## src/rtl/lzrw_decomp_sequencer.sv

```systemverilog
// Walks an LZRW1 compressed buffer in a synchronous byte RAM and issues one item at a time to the decompressor.
// Optional abort input is enabled with `define LZRW_SEQ_ABORT_EN.
module lzrw_decomp_sequencer #(
  parameter int ADDR_W = 12,
  parameter int CNT_W  = 13
) (
  input  logic              clock,
  input  logic              reset,
  input  logic              start,
  input  logic [ADDR_W-1:0] base_addr,
  input  logic [CNT_W-1:0]  item_count,
`ifdef LZRW_SEQ_ABORT_EN
  input  logic              abort,
`endif
  output logic              rd_en,
  output logic [ADDR_W-1:0] rd_addr,
  input  logic [7:0]        rd_data,
  output logic [15:0]       data_in,
  output logic              control_word_in,
  output logic              data_in_valid,
  input  logic              decompressor_busy,
  output logic              busy,
  output logic              done
);

  typedef enum logic [3:0] {
    IDLE, CW_LO, CW_HI, CW_CAP, B0, B0_CAP, B1_CAP, ISSUE, DONE
  } state_t;

  localparam logic [ADDR_W-1:0] ADDR_ONE = {{(ADDR_W-1){1'b0}}, 1'b1};
  localparam logic [CNT_W-1:0]  CNT_ONE  = {{(CNT_W-1){1'b0}}, 1'b1};
  localparam logic [CNT_W-1:0]  CNT_ZERO = {CNT_W{1'b0}};

  state_t            state_r, state_s;
  logic [ADDR_W-1:0] ptr_r;
  logic [CNT_W-1:0]  remaining_r;
  logic [3:0]        bit_idx_r;
  logic [15:0]       cw_r;
  logic [7:0]        b0_r, b1_r;
  logic              rd_en_s, load_s, accept_s, abort_s, is_copy_s;

`ifdef LZRW_SEQ_ABORT_EN
  assign abort_s = abort;
`else
  assign abort_s = 1'b0;
`endif

  assign is_copy_s = cw_r[bit_idx_r];

  // State register
  always_ff @(posedge clock or posedge reset) begin
    if (reset) begin
      state_r <= IDLE;
    end else begin
      state_r <= state_s;
    end
  end

  // Next-state decode and per-state strobes
  always_comb begin
    state_s  = state_r;
    rd_en_s  = 1'b0;
    load_s   = 1'b0;
    accept_s = 1'b0;
    case (state_r)
      IDLE: begin
        if (start) begin
          load_s  = 1'b1;
          state_s = (item_count == CNT_ZERO) ? DONE : CW_LO;
        end else begin
          state_s = IDLE;
        end
      end
      CW_LO: begin
        rd_en_s = 1'b1;
        state_s = CW_HI;
      end
      CW_HI: begin
        rd_en_s = 1'b1;
        state_s = CW_CAP;
      end
      CW_CAP: state_s = B0;
      B0: begin
        rd_en_s = 1'b1;
        state_s = B0_CAP;
      end
      B0_CAP: begin
        if (is_copy_s) begin
          rd_en_s = 1'b1;
          state_s = B1_CAP;
        end else begin
          state_s = ISSUE;
        end
      end
      B1_CAP: state_s = ISSUE;
      ISSUE: begin
        if (!decompressor_busy) begin
          accept_s = 1'b1;
          if (remaining_r == CNT_ONE) begin
            state_s = DONE;
          end else if (bit_idx_r == 4'd15) begin
            state_s = CW_LO;
          end else begin
            state_s = B0;
          end
        end else begin
          state_s = ISSUE;
        end
      end
      DONE:    state_s = IDLE;
      default: state_s = IDLE;
    endcase
    // Abort wins over accept and over the DONE -> IDLE pulse path
    if (abort_s && (state_r != IDLE)) begin
      state_s  = IDLE;
      accept_s = 1'b0;
    end else begin
      accept_s = accept_s;
    end
  end

  // Pointer, counters, control word and item byte registers
  always_ff @(posedge clock or posedge reset) begin
    if (reset) begin
      ptr_r       <= {ADDR_W{1'b0}};
      remaining_r <= CNT_ZERO;
      bit_idx_r   <= 4'd0;
      cw_r        <= 16'h0000;
      b0_r        <= 8'h00;
      b1_r        <= 8'h00;
    end else begin
      if (load_s) begin
        ptr_r       <= base_addr;
        remaining_r <= item_count;
      end else begin
        if (rd_en_s) ptr_r <= ptr_r + ADDR_ONE;
        if (accept_s) remaining_r <= remaining_r - CNT_ONE;
      end
      if (state_r == CW_HI) cw_r[7:0]  <= rd_data;
      if (state_r == CW_CAP) begin
        cw_r[15:8] <= rd_data;
        bit_idx_r  <= 4'd0;
      end else if (accept_s) begin
        bit_idx_r  <= bit_idx_r + 4'd1;
      end
      if (state_r == B0_CAP) b0_r <= rd_data;
      if (state_r == B1_CAP) b1_r <= rd_data;
    end
  end

  assign rd_en           = rd_en_s;
  assign rd_addr         = rd_en_s ? ptr_r : {ADDR_W{1'b0}};
  assign data_in_valid   = (state_r == ISSUE);
  assign control_word_in = data_in_valid & is_copy_s;
  assign data_in         = !data_in_valid ? 16'h0000 :
                           (is_copy_s ? {b0_r, b1_r} : {8'h00, b0_r});
  assign busy            = (state_r != IDLE);
  assign done            = (state_r == DONE);

endmodule

```

## config.mk

```make
export PLATFORM = asap7
export DESIGN_NAME = lzrw_decomp_sequencer
export DESIGN_NICKNAME = d
export VERILOG_FILES = /design/src/rtl/lzrw_decomp_sequencer.sv
export SDC_FILE = /design/constraint.sdc
export NUM_CORES = 1
export LEC_CHECK = 0
export ABC_AREA = 1
export BUFFER_PORTS_ARGS = -buffer_cell BUFx2_ASAP7_75t_R
export CORE_UTILIZATION = 63
export CORNER = BC
export CTS_CLUSTER_DIAMETER = 20
export DETAILED_ROUTE_END_ITERATION = 12
export GPL_TIMING_DRIVEN = 0
export PLACE_DENSITY = 0.88
export SLEW_MARGIN = 20
export SYNTH_ARGS = -nofsm -noshare
export SYNTH_HDL_FRONTEND = slang
export SYNTH_SLANG_ARGS = --single-unit
```

## constraint.sdc

```tcl
# times in ps, capacitances in fF
create_clock -name clock -period 490 [get_ports clock]
set_clock_uncertainty 15 [all_clocks]
set_input_delay 49 -clock clock [delete_from_list [all_inputs] [get_ports clock]]
set_output_delay 49 -clock clock [all_outputs]
set_load 5 [all_outputs]
```

==> metrics.md, run 1 <==
| Metric | Value |
|---|---|
| Postcts setup bufs | `0` |
| Minimum clock period | `367.0 ps` |
| Crit path kind | `flip-flop to output port` |
| Internal | `0.0007307 W` |
| Die area | `142.2 µm²` |
| WHS | `3.237 ps` |
| Sequential Power Share | `roughly 30%` |
| Top post-synthesis cells by area | `DFFASRHQNx1 (40%), NOR2x1 (8.7%), AO21x1 (8.2%)` |
| H-Tree Depth | `3` |
| Maximum VDD drop | `0.007463 V` |
| Arr. time, crit path | `303 ps` |
| Post-Synthesis Cells | `463` |
| Die height | `between 10 and 15 µm` |
| Leakage | `36.19 nW` |
| Yosys top cell by area | `DFFASRHQNx1` |
| Top Metal Used | `M6` |
| Outcome | `finished, final reports clean` |
| Largest net degree at the start of global routing | `36` |
| CP peak stage delay | `62 ps` |
| Synth Warn # | `1` |
| Gpl congestion | `0.5490` |
| Bufs on Longest Clock Path | `2` |
| Util after Layout | `77.16%` |
| Crit path from | `bit_idx_r[0]` |
| Fill cells | `~510` |
| Final Cycle Share | `between 70 and 80%` |
| Most frequent cells in the layout | `BUFx2 (96), DFFASRHQNx1 (65), TIEHIx1 (65)` |
| Drt first-iter violations | `104` |
| Final instance area | `74.11 µm²` |
| Max-Slew Margin vs Limit | `63.79%` |
| Final setup fails | `0` |
| Clock share of power | `8.5%` |
| Seq/Total Area, Yosys | `between 30% and 40%` |
| Fin cells | `691` |
| Fin. max-slew vios | `0` |
| Post-DP HPWL | `~960 µm` |
| Die Wd | `11.93 µm` |
| CP Launch Type | `flip-flop` |
| CTS Sinks | `65` |
| Post-Route WL | `1.268 mm` |
| Core area | `approximately 96 µm²` |
| Comb pwr share | `between 60% and 70%` |
| M4 routed WL | `165 µm` |
| Sw frac | `a little under 50%` |
| Commonest non-fill, non-tap cell in the layout | `BUFx2` |
| Ratio of cells with drive above 1 in the final layout | `25.85%` |
| Reg clk slew, reported paths | `28 ps` |
| Switching power | `0.0007166 W` |
| FMAX | `2.725 GHz` |
| Routed len/inst | `1.835 µm` |
| Count of cell types in the netlist | `33` |
| CTS tree | `done` |
| Total CTS buffers | `9` |
| Vias/cell | `6.854` |
| Pwr Density | `19,530 nW/µm²` |
| Final net count | `roughly 650` |
| Ports | `70` |
| Syn Area/Cell | `roughly 0.13 µm²` |
| Post-DRT Antenna Nets | `0` |
| Post-DP Area | `between 70 and 80 µm²` |
| Hold Startpoint | `rd_data[6]` |
| Area occupied by multi-input gates | `33.20 µm²` |
| WL M2 | `416 µm` |
| Post-route DRC | `0` |
| Worst hold path type | `input port to flip-flop` |
| RR Startpoint | `bit_idx_r[0]` |
| #FFs+latches synth | `65` |
| Area growth syn-to-layout | `19.40%` |
| CTS root buf | `BUFx2` |
| Cell family with the largest share of critical-path delay | `buffers and inverters` |
| Fin. Hold Viols | `0` |
| Worst-path maximum fanout | `10` |
| Worst Path Buf+Inv | `3` |
| Worst-Skew Late Latency | `48 ps` |
| RSZ-0062 raised after global routing | `no` |
| Drt first pass iters | `4` |
| Synth top area share | `about two fifths` |
| Critical-path top delay cell | `DFFASRHQNx1` |
| Antenna diode count | `0` |
| Worst EP required | `426 ps` |
| M3 WL | `630 µm` |
| Synthesized cell area | `between 60 and 70 µm²` |
| Slew @ Worst Pin | `115.9 ps` |
| Placed Cells | `roughly 670` |
| GRT overflow | `0` |
| FP Rows | `36` |
| First-pass GRT wire length | `2.057 mm` |
| Port Buffers | `68` |
| Seq. cell area | `24.64 µm²` |
| Via count | `4,736` |
| Worst setup EP type | `output port` |
| Initial Utilization | `roughly 65%` |
| Worst-path cell chain | `BUFx6f -> AND2x2 -> NOR2x1 -> OAI21x1 -> AND2x2 -> AOI21x1 -> AOI21x1 -> BUFx6f -> NOR2x2 -> BUFx2` |
| Vias in the first global route | `approximately 4,500` |
| Total track usage | `11.40%` |
| Max Cap Violations | `0` |
| Sum Neg Setup Slack | `0 ps` |
-- final timing paths --
| check | end | slack [ps] | cells past startpoint |
|---|---|---|---|
| min in group asynchronous | ptr_r[3] | 3 | 2 |
| min reg2reg | ptr_r[11] | 30 | 1 |
| max reg2reg | ptr_r[11] | 231 | 10 |
| min | b1_r[6] | 3 | 2 |
| max | rd_addr[6] | 123 | 10 |
| max in group asynchronous | cw_r[3] | 389 | 3 |
-- metal layers --
metal | vias up | track usage (%)
M1 | 1785 | -
M2 | 2534 | 25.53
M3 | 359 | 23.16
M4 | 55 | 3.268
M5 | 3 | 3.983
M6 | 0 | 0
M7 | - | 0
-- layout make-up --
class	instances	share of cell area (%)
Inverter	57	3.463
Timing Repair Buffer	76	7.810
Clock inverter	6	0.6886
Sequential cell	65	33.25
Tap cell	72	2.833
Clock buffer	10	1.121
Buffer	18	2.203
Tie cell	65	3.836
Multi-Input combinational cell	322	44.80
-- repair_timing --
| action | 4_1_cts | 5_1_grt |
|---|---|---|
| gates resized for setup | 0 | 0 |
| hold endpoints to repair | 2 | 8 |
| hold buffers | 2 | 5 |
| setup endpoints to repair | 0 | 0 |
-- cells by family (layout without fill, tap and decap cells) --
family | after synthesis | in the layout | synth area share [%]
and+or+nand+nor | 175 | 175 | 27.37
AOI/OAI and AO/OA | 135 | 135 | 23.02
buffers and inverters | 75 | 167 | 6.742
DFF | 65 | 65 | 39.70
xor gates and xnor gates | 12 | 12 | 3.101
other | 1 | 65 | 0.07047
-- power by group through the flow --
stage                     registers (W)  logic (W)  clock network [W]
final                          0.000425   0.000899           0.000124
after CTS                      0.000425   0.000899           0.000124
after global placement         0.000430   0.000886                  0
after global routing           0.000430   0.000936           0.000130
after floorplan                0.000420   0.000775                  0
after detailed placement       0.000430   0.000896                  0
-- stage by stage --
step | total power, W | worst slack (ps)
2_1_floorplan | 0.001196 | 207.5
4_1_cts | 0.001447 | 124.8
5_1_grt | 0.001496 | 111.6
3_3_place_gp | 0.001315 | 180.7
3_5_place_dp | 0.001326 | 179.8
6_report | 0.001447 | 123.0
-- synthesized netlist by cell type --
master	instances
BUFx3	2
AO32x1	7
AND4x1	2
OR2x2	1
XNOR2x2	2
NAND3x1	9
NOR2x2	10
AND2x2	14
AO221x1	5
NOR3x1	3
NOR2x1	62
OA21x2	6
OAI22x1	3
TIEHIx1	1
AND3x1	34
INVx1	53
INVx2	4
XOR2x2	10
NAND2x2	1
AOI211x1	1
AOI21x1	23
OA211x2	1
DFFASRHQNx1	65
AOI22x1	1
BUFx2	12
BUFx6f	4
OAI21x1	30
OR5x1	1
OR3x1	1
NAND2x1	31
AND5x1	1
OR4x1	5
AO21x1	58
-- worst reg2reg max path: cells and delay by family (launching register included) --
family                 cells  stage delay, ps
DFF                        1              63
and+or+nand+nor            4              75
AOI/OAI and AO/OA          4              47
buffers and inverters      2              46
-- state kept, by name, indices dropped and copies added (netlist names) --
register / count
b0_r: 8
b1_r: 8
bit_idx_r: 4
cw_r: 16
ptr_r: 12
remaining_r: 13
state_r: 4
Note: power is estimated with default switching activity, not from simulation.
==> inputs of run 2 (changes only) <==
--- a/config.mk
+++ b/config.mk
@@ -7,12 +7,12 @@
 export LEC_CHECK = 0
 export ABC_AREA = 1
 export BUFFER_PORTS_ARGS = -buffer_cell BUFx2_ASAP7_75t_R
-export CORE_UTILIZATION = 63
+export CORE_UTILIZATION = 53
 export CORNER = BC
 export CTS_CLUSTER_DIAMETER = 20
 export DETAILED_ROUTE_END_ITERATION = 12
 export GPL_TIMING_DRIVEN = 0
-export PLACE_DENSITY = 0.88
+export PLACE_DENSITY = 0.79
 export SLEW_MARGIN = 20
 export SYNTH_ARGS = -nofsm -noshare
 export SYNTH_HDL_FRONTEND = slang
==> constraint.sdc (replaced) <==
# times in ps, capacitances in fF
create_clock -name clock -period 310 [get_ports clock]
set_clock_uncertainty 15 [all_clocks]
set_input_delay 31 -clock clock [delete_from_list [all_inputs] [get_ports clock]]
set_output_delay 31 -clock clock [all_outputs]
set_load 5 [all_outputs]
==> metrics.md, run 2 (synthesized netlist as in run 1, its figures left out) <==
| Metric | Value |
|---|---|
| Post-DP HPWL | `993.5 µm (+3.7%)` |
| RR Startpoint | `bit_idx_r[3]` |
| Worst setup EP type | `output port` |
| M4 routed WL | `168 µm (+1.8%)` |
| Max reg flops | `16 (unchanged)` |
| Worst-Skew Late Latency | `47 ps (about the same)` |
| Seq. cell area | `24.64 µm² (unchanged)` |
| GRT Max-Usage Layer | `M2` |
| WHS | `0.8010 ps (-2.436 ps)` |
| Area growth syn-to-layout | `31.17%` |
| Switching power | `0.001211 W (+69%)` |
| Bufs on Longest Clock Path | `2 (unchanged)` |
| Gpl congestion | `0.5422 (-1.2%)` |
| Post-route DRC | `0 (unchanged)` |
| Largest Register | `cw_r` |
| M3 WL | `741 µm (+18%)` |
| Worst Reg-to-Reg Cells | `12 (+2)` |
| Routed len/inst | `1.886 µm (+2.8%)` |
| Antenna diode count | `0 (unchanged)` |
| Outcome | `finished with violations` |
| Util after Layout | `71.95% (-5.2 points)` |
| Final net count | `711 (+9.2%)` |
| Port Buffers | `68 (unchanged)` |
| Max-Slew Margin vs Limit | `80.25% (+16 points)` |
| Drt first pass iters | `2 (-2)` |
| H-Tree Depth | `3 (unchanged)` |
| First-pass GRT wire length | `2.312 mm (+12%)` |
| Crit path from | `bit_idx_r[3]` |
| FP Rows | `39 (+8.3%)` |
| Worst setup margin | `-4.261 ps (-127.2 ps)` |
| Sequential Power Share | `26.1% (-3.3 points)` |
| Clock share of power | `9.1% (+0.6 points)` |
| CTS tree | `done` |
| GRT overflow | `0 (unchanged)` |
| Top Registers | `cw_r (16), remaining_r (13), ptr_r (12)` |
| Slew @ Worst Pin | `63.20 ps (-52.66 ps)` |
| Post-Route WL | `1.428 mm (+13%)` |
| Reg clk slew, reported paths | `18 ps (-10 ps)` |
| Ratio of cells with drive above 1 in the final layout | `33.58% (+7.7 points)` |
| Fin. Hold Viols | `0 (unchanged)` |
| Die Wd | `12.82 µm (+7.5%)` |
| Failing checks | `setup timing` |
| CP Launch Type | `flip-flop` |
| Worst hold path type | `input port to flip-flop` |
| M2 Use GR | `24.46% (-1.1 points)` |
| FMAX | `roughly 3.2 GHz` |
| Crit path to | `rd_addr[0]` |
| Sum Neg Setup Slack | `-41.53 ps (-41.53 ps)` |
| Fin. max-slew vios | `0 (unchanged)` |
| Drt first-iter violations | `116 (+12%)` |
| CTS root buf | `BUFx4` |
| Internal | `0.001363 W (+86%)` |
| CTS Sinks | `65 (unchanged)` |
| Initial Utilization | `54.85% (-9.8 points)` |
| M4 GRT Util | `3.182% (-0.086 points)` |
| Via count | `5,039 (+6.4%)` |
| Vias in the first global route | `4,696 (+5.3%)` |
| Minimum clock period | `314.3 ps` |
| Final setup fails | `15 (+15)` |
| Leakage | `42.91 nW (+19%)` |
| Crit path kind | `flip-flop to output port` |
| Worst EP required | `264 ps (-162 ps)` |
| Die area | `164.4 µm² (+16%)` |
| Total track usage | `10.92% (-0.48 points)` |
| Largest net degree at the start of global routing | `33 (-8.3%)` |
| Post-DRT Antenna Nets | `0 (unchanged)` |
| RSZ-0062 raised after global routing | `yes` |
| WL M2 | `485 µm (+17%)` |
| Total CTS buffers | `9 (unchanged)` |
| Commonest non-fill, non-tap cell in the layout | `BUFx2` |
| Worst-path maximum fanout | `4 (-6)` |
| Max Cap Violations | `0 (unchanged)` |
| Comb pwr share | `64.8% (+2.7 points)` |
| Reg-to-reg endpoint | `ptr_r[9]` |
| GR M3 Demand/Resource | `22.80% (-0.35 points)` |
| Arr. time, crit path | `268 ps (-35 ps)` |
| Sw frac | `47.06% (-2.5 points)` |
| Pwr Density | `31,610 nW/µm² (+62%)` |
| Final Cycle Share | `101.4%` |
| Fill cells | `586 (+16%)` |
| Die height | `12.82 µm (+7.5%)` |
| Maximum VDD drop | `0.01602 V (+110%)` |
| Area occupied by multi-input gates | `33.94 µm² (+2.2%)` |
| Core area | `113.2 µm² (+18%)` |
| Ports | `70 (unchanged)` |
| Worst reg2reg setup slack | `41 ps (-191 ps)` |
| Vias/cell | `6.657 (-2.9%)` |
| Most frequent cells in the layout | `BUFx2 (100), DFFASRHQNx1 (65), TIEHIx1 (65)` |
-- run 2: cell count changes in the layout (fill, tap and decap cells not counted), moves of 3 or more --
cell     change
BUFx6f      +15
BUFx2        +4
NAND2x2      +4
NOR2x2       +4
NOR2x1       -4
BUFx4        +9
BUFx3       +30
NAND2x1      -3
-- run 2: power groups by stage --
stage                     registers, W  logic (W)  clock network (W)
after CTS                     0.000671    0.00158           0.000235
after detailed placement      0.000680    0.00143                  0
after global placement        0.000679    0.00141                  0
final                         0.000672    0.00167           0.000233
after floorplan               0.000664    0.00123                  0
after global routing          0.000682    0.00173           0.000245
-- run 2: worst max-delay path: stages (launching register included) --
cell and delay (ps):
DFFASRHQNx1 61, INVx1 22, NAND2x1 10, AOI21x1 16, NAND3x1 9, NAND2x1 12, AOI21x1 15, AOI21x1 22
BUFx3 21, NOR2x1 9, BUFx3 20
-- run 2: how the worst min path moves through the flow --
| stage | startpoint | end | slack, ps | cells past startpoint |
|---|---|---|---|---|
| 2_1_floorplan | item_count[10] | remaining_r[10] | 18 | 2 |
| 3_3_place_gp | ptr_r[11] | ptr_r[11] | 29 | 1 |
| 3_5_place_dp | reset | remaining_r[7] | 25 | 2 |
| 4_1_cts | base_addr[2] | ptr_r[2] | 0.5 | 5 |
| 5_1_grt | base_addr[8] | ptr_r[8] | 0.4 | 5 |
| 6_report | base_addr[3] | ptr_r[3] | 0.8 | 5 |
-- run 2: area by class of cell --
cell class | instances | area share, %
Timing Repair Buffer | 135 | 14.49
Multi-Input combinational cell | 323 | 41.69
Tie cell | 65 | 3.492
Sequential cell | 65 | 30.27
Clock inverter | 6 | 0.6089
Inverter | 57 | 3.152
Clock buffer | 10 | 1.415
Buffer | 18 | 2.095
Tap cell | 78 | 2.794
-- run 2: repair_timing --
item,CTS,global route
setup buffers,10,4
resized for setup,51,18
hold endpoints to repair,89,1
endpoints found under the setup margin,25,30
gates cloned,3,0
hold buffers,48,1
pin swaps,13,12
-- run 2: routing by layer --
layer	up-vias	part of all wire (%)
M7	-	0
M6	0	0
M5	0	2.2
M4	35	12
M3	349	52
M2	2750	34
M1	1905	-
-- run 2: through the flow --
| stage | total power [W] | setup slack (ps) | cells | cell area (µm²) |
|---|---|---|---|---|
| floorplan | 0.001890 | 45.47 | 527 | 64.87 |
| global placement | 0.002086 | 16.65 | 673 | 72.10 |
| detailed placement | 0.002105 | 16.44 | 675 | 72.75 |
| CTS | 0.002482 | -6.901 | 752 | 80.26 |
| global route | 0.002659 | -16.48 | 757 | 81.41 |
| finish | 0.002574 | -4.261 | 757 | 81.41 |
==> inputs of run 3 (changes only) <==
--- a/config.mk
+++ b/config.mk
@@ -7,12 +7,12 @@
 export LEC_CHECK = 0
 export ABC_AREA = 1
 export BUFFER_PORTS_ARGS = -buffer_cell BUFx2_ASAP7_75t_R
-export CORE_UTILIZATION = 53
+export CORE_UTILIZATION = 58
 export CORNER = BC
 export CTS_CLUSTER_DIAMETER = 20
 export DETAILED_ROUTE_END_ITERATION = 12
 export GPL_TIMING_DRIVEN = 0
-export PLACE_DENSITY = 0.79
+export PLACE_DENSITY = 0.82
 export SLEW_MARGIN = 20
 export SYNTH_ARGS = -nofsm -noshare
 export SYNTH_HDL_FRONTEND = slang
==> constraint.sdc (replaced) <==
# times in ps, capacitances in fF
create_clock -name clock -period 330 [get_ports clock]
set_clock_uncertainty 15 [all_clocks]
set_input_delay 33 -clock clock [delete_from_list [all_inputs] [get_ports clock]]
set_output_delay 33 -clock clock [all_outputs]
set_load 5 [all_outputs]
==> metrics.md, run 3 (synthesized netlist as in run 1, its figures left out) <==
| Metric | Value |
|---|---|
| Outcome | `finished, final reports clean` |
| Maximum VDD drop | `0.01388 V (-13%)` |
| Stages on worst setup path | `9 (-1)` |
| Post-Route WL | `1.368 mm (-4.2%)` |
| GRT overflow | `0 (unchanged)` |
| Worst-path maximum fanout | `10 (+6)` |
| Minimum clock period | `322.3 ps` |
| Post-DRT Antenna Nets | `0 (unchanged)` |
| H-Tree Depth | `3 (unchanged)` |
| Ports | `70 (unchanged)` |
| Largest net degree at the start of global routing | `33 (unchanged)` |
| Hold Startpoint | `decompressor_busy` |
| Worst Reg-to-Reg Cells | `10 (-2)` |
| Tot Pwr | `0.002248 W (-13%)` |
| Worst-path cell chain | `BUFx6f -> AND2x4 -> NOR2x1 -> OAI21x1 -> AND2x2 -> AOI21x1 -> BUFx3 -> AND3x1 -> BUFx2` |
| Worst reg2reg setup slack | `80 ps (+40 ps)` |
| Vias/cell | `6.676 (+0.29%)` |
| Hold EP | `state_r[0]` |
| Final setup fails | `0 (-15)` |
| Drt first-iter violations | `117 (+0.86%)` |
| Commonest non-fill, non-tap cell in the layout | `BUFx2` |
| Max reg flops | `16 (unchanged)` |
| M3 WL | `717 µm (-3.2%)` |
| Util after Layout | `74.48% (+2.5 points)` |
| M4 routed WL | `168 µm (unchanged)` |
| CTS Sinks | `65 (unchanged)` |
| Core area | `105.8 µm² (-6.5%)` |
| Critical-path top delay cell | `DFFASRHQNx1` |
| Post-route DRC | `0 (unchanged)` |
| Total track usage | `11.21% (+0.29 points)` |
| CP Launch Type | `flip-flop` |
| WHS | `1.636 ps (+0.8346 ps)` |
| Reg clk slew, reported paths | `24 ps (+6 ps)` |
| Die height | `12.34 µm (-3.7%)` |
| Worst-Skew Late Latency | `46 ps (about the same)` |
| Fin. Hold Viols | `0 (unchanged)` |
| CTS root buf | `BUFx2` |
| Arr. time, crit path | `274 ps (+6 ps)` |
| Port Buffers | `68 (unchanged)` |
| RSZ-0062 raised after global routing | `yes` |
| Worst hold path type | `input port to flip-flop` |
| Final Cycle Share | `97.67%` |
| Worst setup EP type | `output port` |
| Drt first pass iters | `4 (+2)` |
| Die Wd | `12.34 µm (-3.7%)` |
| Leakage | `39.76 nW (-7.3%)` |
| Top Registers | `cw_r (16), remaining_r (13), ptr_r (12)` |
| WHS Path Cells | `5 (unchanged)` |
| WL M2 | `447 µm (-7.8%)` |
| Routed len/inst | `1.839 µm (-2.5%)` |
| Fill cells | `533 (-9.0%)` |
| Reg-to-reg endpoint | `ptr_r[8]` |
| Total CTS buffers | `9 (unchanged)` |
| Sum Neg Setup Slack | `0 ps (+41.53 ps)` |
| CP peak stage delay | `56 ps (-4 ps)` |
| Final net count | `700 (-1.5%)` |
| RR Startpoint | `bit_idx_r[0]` |
| Vias in the first global route | `4,718 (+0.47%)` |
| Pwr Density | `28,520 nW/µm² (-9.8%)` |
| Antenna diode count | `0 (unchanged)` |
| Worst EP required | `282 ps (+18 ps)` |
| First-pass GRT wire length | `2.209 mm (-4.5%)` |
| Max-Slew Margin vs Limit | `80.08% (-0.17 points)` |
| Area growth syn-to-layout | `26.99%` |
| CTS tree | `done` |
| Largest Register | `cw_r` |
| FMAX | `3.103 GHz` |
| Via count | `4,967 (-1.4%)` |
| Post-DP HPWL | `985.3 µm (-0.83%)` |
| Gpl congestion | `0.5371 (-0.94%)` |
| Ratio of cells with drive above 1 in the final layout | `31.29% (-2.3 points)` |
| Top Metal Used | `M5` |
| Fin. max-slew vios | `0 (unchanged)` |
| Most frequent cells in the layout | `BUFx2 (129), DFFASRHQNx1 (65), TIEHIx1 (65)` |
| Die area | `152.4 µm² (-7.3%)` |
| Max Cap Violations | `0 (unchanged)` |
| Slew @ Worst Pin | `63.73 ps (+0.5374 ps)` |
| Cell family with the largest share of critical-path delay | `buffers and inverters` |
| Crit path kind | `flip-flop to output port` |
| Bufs on Longest Clock Path | `2 (unchanged)` |
| Worst Path Buf+Inv | `3 (unchanged)` |
| FP Rows | `38 (-2.6%)` |
| Initial Utilization | `58.65% (+3.8 points)` |
==> run 3: cell count changes in the layout (fill, tap and decap cells not counted), moves of 4 or more <==
cell	delta
BUFx4	-9
NAND2x1	+4
BUFx2	+29
BUFx6f	-15
NAND2x2	-4
BUFx3	-15
==> run 3: final cells by class <==
| cell class | count | area [µm²] | share of cell area, % |
|---|---|---|---|
| buffer | 18 | 1.706 | 2.164 |
| clock buffer | 15 | 1.560 | 1.979 |
| clock inverter | 1 | 0.07290 | 0.09249 |
| inverter | 57 | 2.566 | 3.256 |
| multi-input combinational | 323 | 33.40 | 42.38 |
| sequential | 65 | 24.64 | 31.26 |
| tap | 76 | 2.216 | 2.812 |
| tie | 65 | 2.843 | 3.607 |
| timing repair buffer | 124 | 9.812 | 12.45 |
==> run 3: report_power, final <==
group	internal (W)	total [W]	switching [W]	leakage [nW]
registers	0.000489	0.000630	0.000140	7.39
clock network	0.000106	0.000212	0.000106	1.21
logic	0.000577	0.00141	0.000829	31.2
==> run 3: per-stage QoR <==
stage                     area [µm²]  setup slack [ps]  std cells
after floorplan                64.87             63.47        527
final                          78.82             7.680        744
after CTS                      78.03             1.503        739
after global placement         72.04             33.64        671
after detailed placement       72.70             34.18        673
after global routing           78.82            -2.986        744
==> run 3: worst max path at each step <==
stage                            start     endpoint  slack, ps
after CTS                 bit_idx_r[0]   rd_addr[5]          2
after global routing      bit_idx_r[0]  data_in[13]         -3
after detailed placement  bit_idx_r[0]   rd_addr[5]         34
after floorplan           bit_idx_r[0]  data_in[14]         63
after global placement    bit_idx_r[0]   rd_addr[2]         34
final                     bit_idx_r[0]  data_in[13]          8
==> run 3: worst reg2reg max path, stage by stage, from the launching register on <==
cell	delay (ps)
DFFASRHQNx1	56
INVx2	21
NOR2x1	16
NAND2x1	16
NAND2x1	9
NOR2x1	12
NOR2x2	15
NAND3x1	20
NAND3x1	15
BUFx3	28
OAI21x1	13
==> run 3: metal layers <==
metal | vias up | GRT usage (%)
M1 | 1884 | -
M2 | 2699 | 24.71
M3 | 343 | 23.55
M4 | 41 | 3.571
M5 | 0 | 2.983
M6 | 0 | 0
M7 | - | 0
==> run 3: timing repair <==
item,4_1_cts,5_1_grt
setup buffers,3,2
pin swaps,1,2
cloned,0,1
hold endpoints to repair,67,3
hold buffers,47,2
gates resized for setup,1,15
setup endpoints to repair,19,17
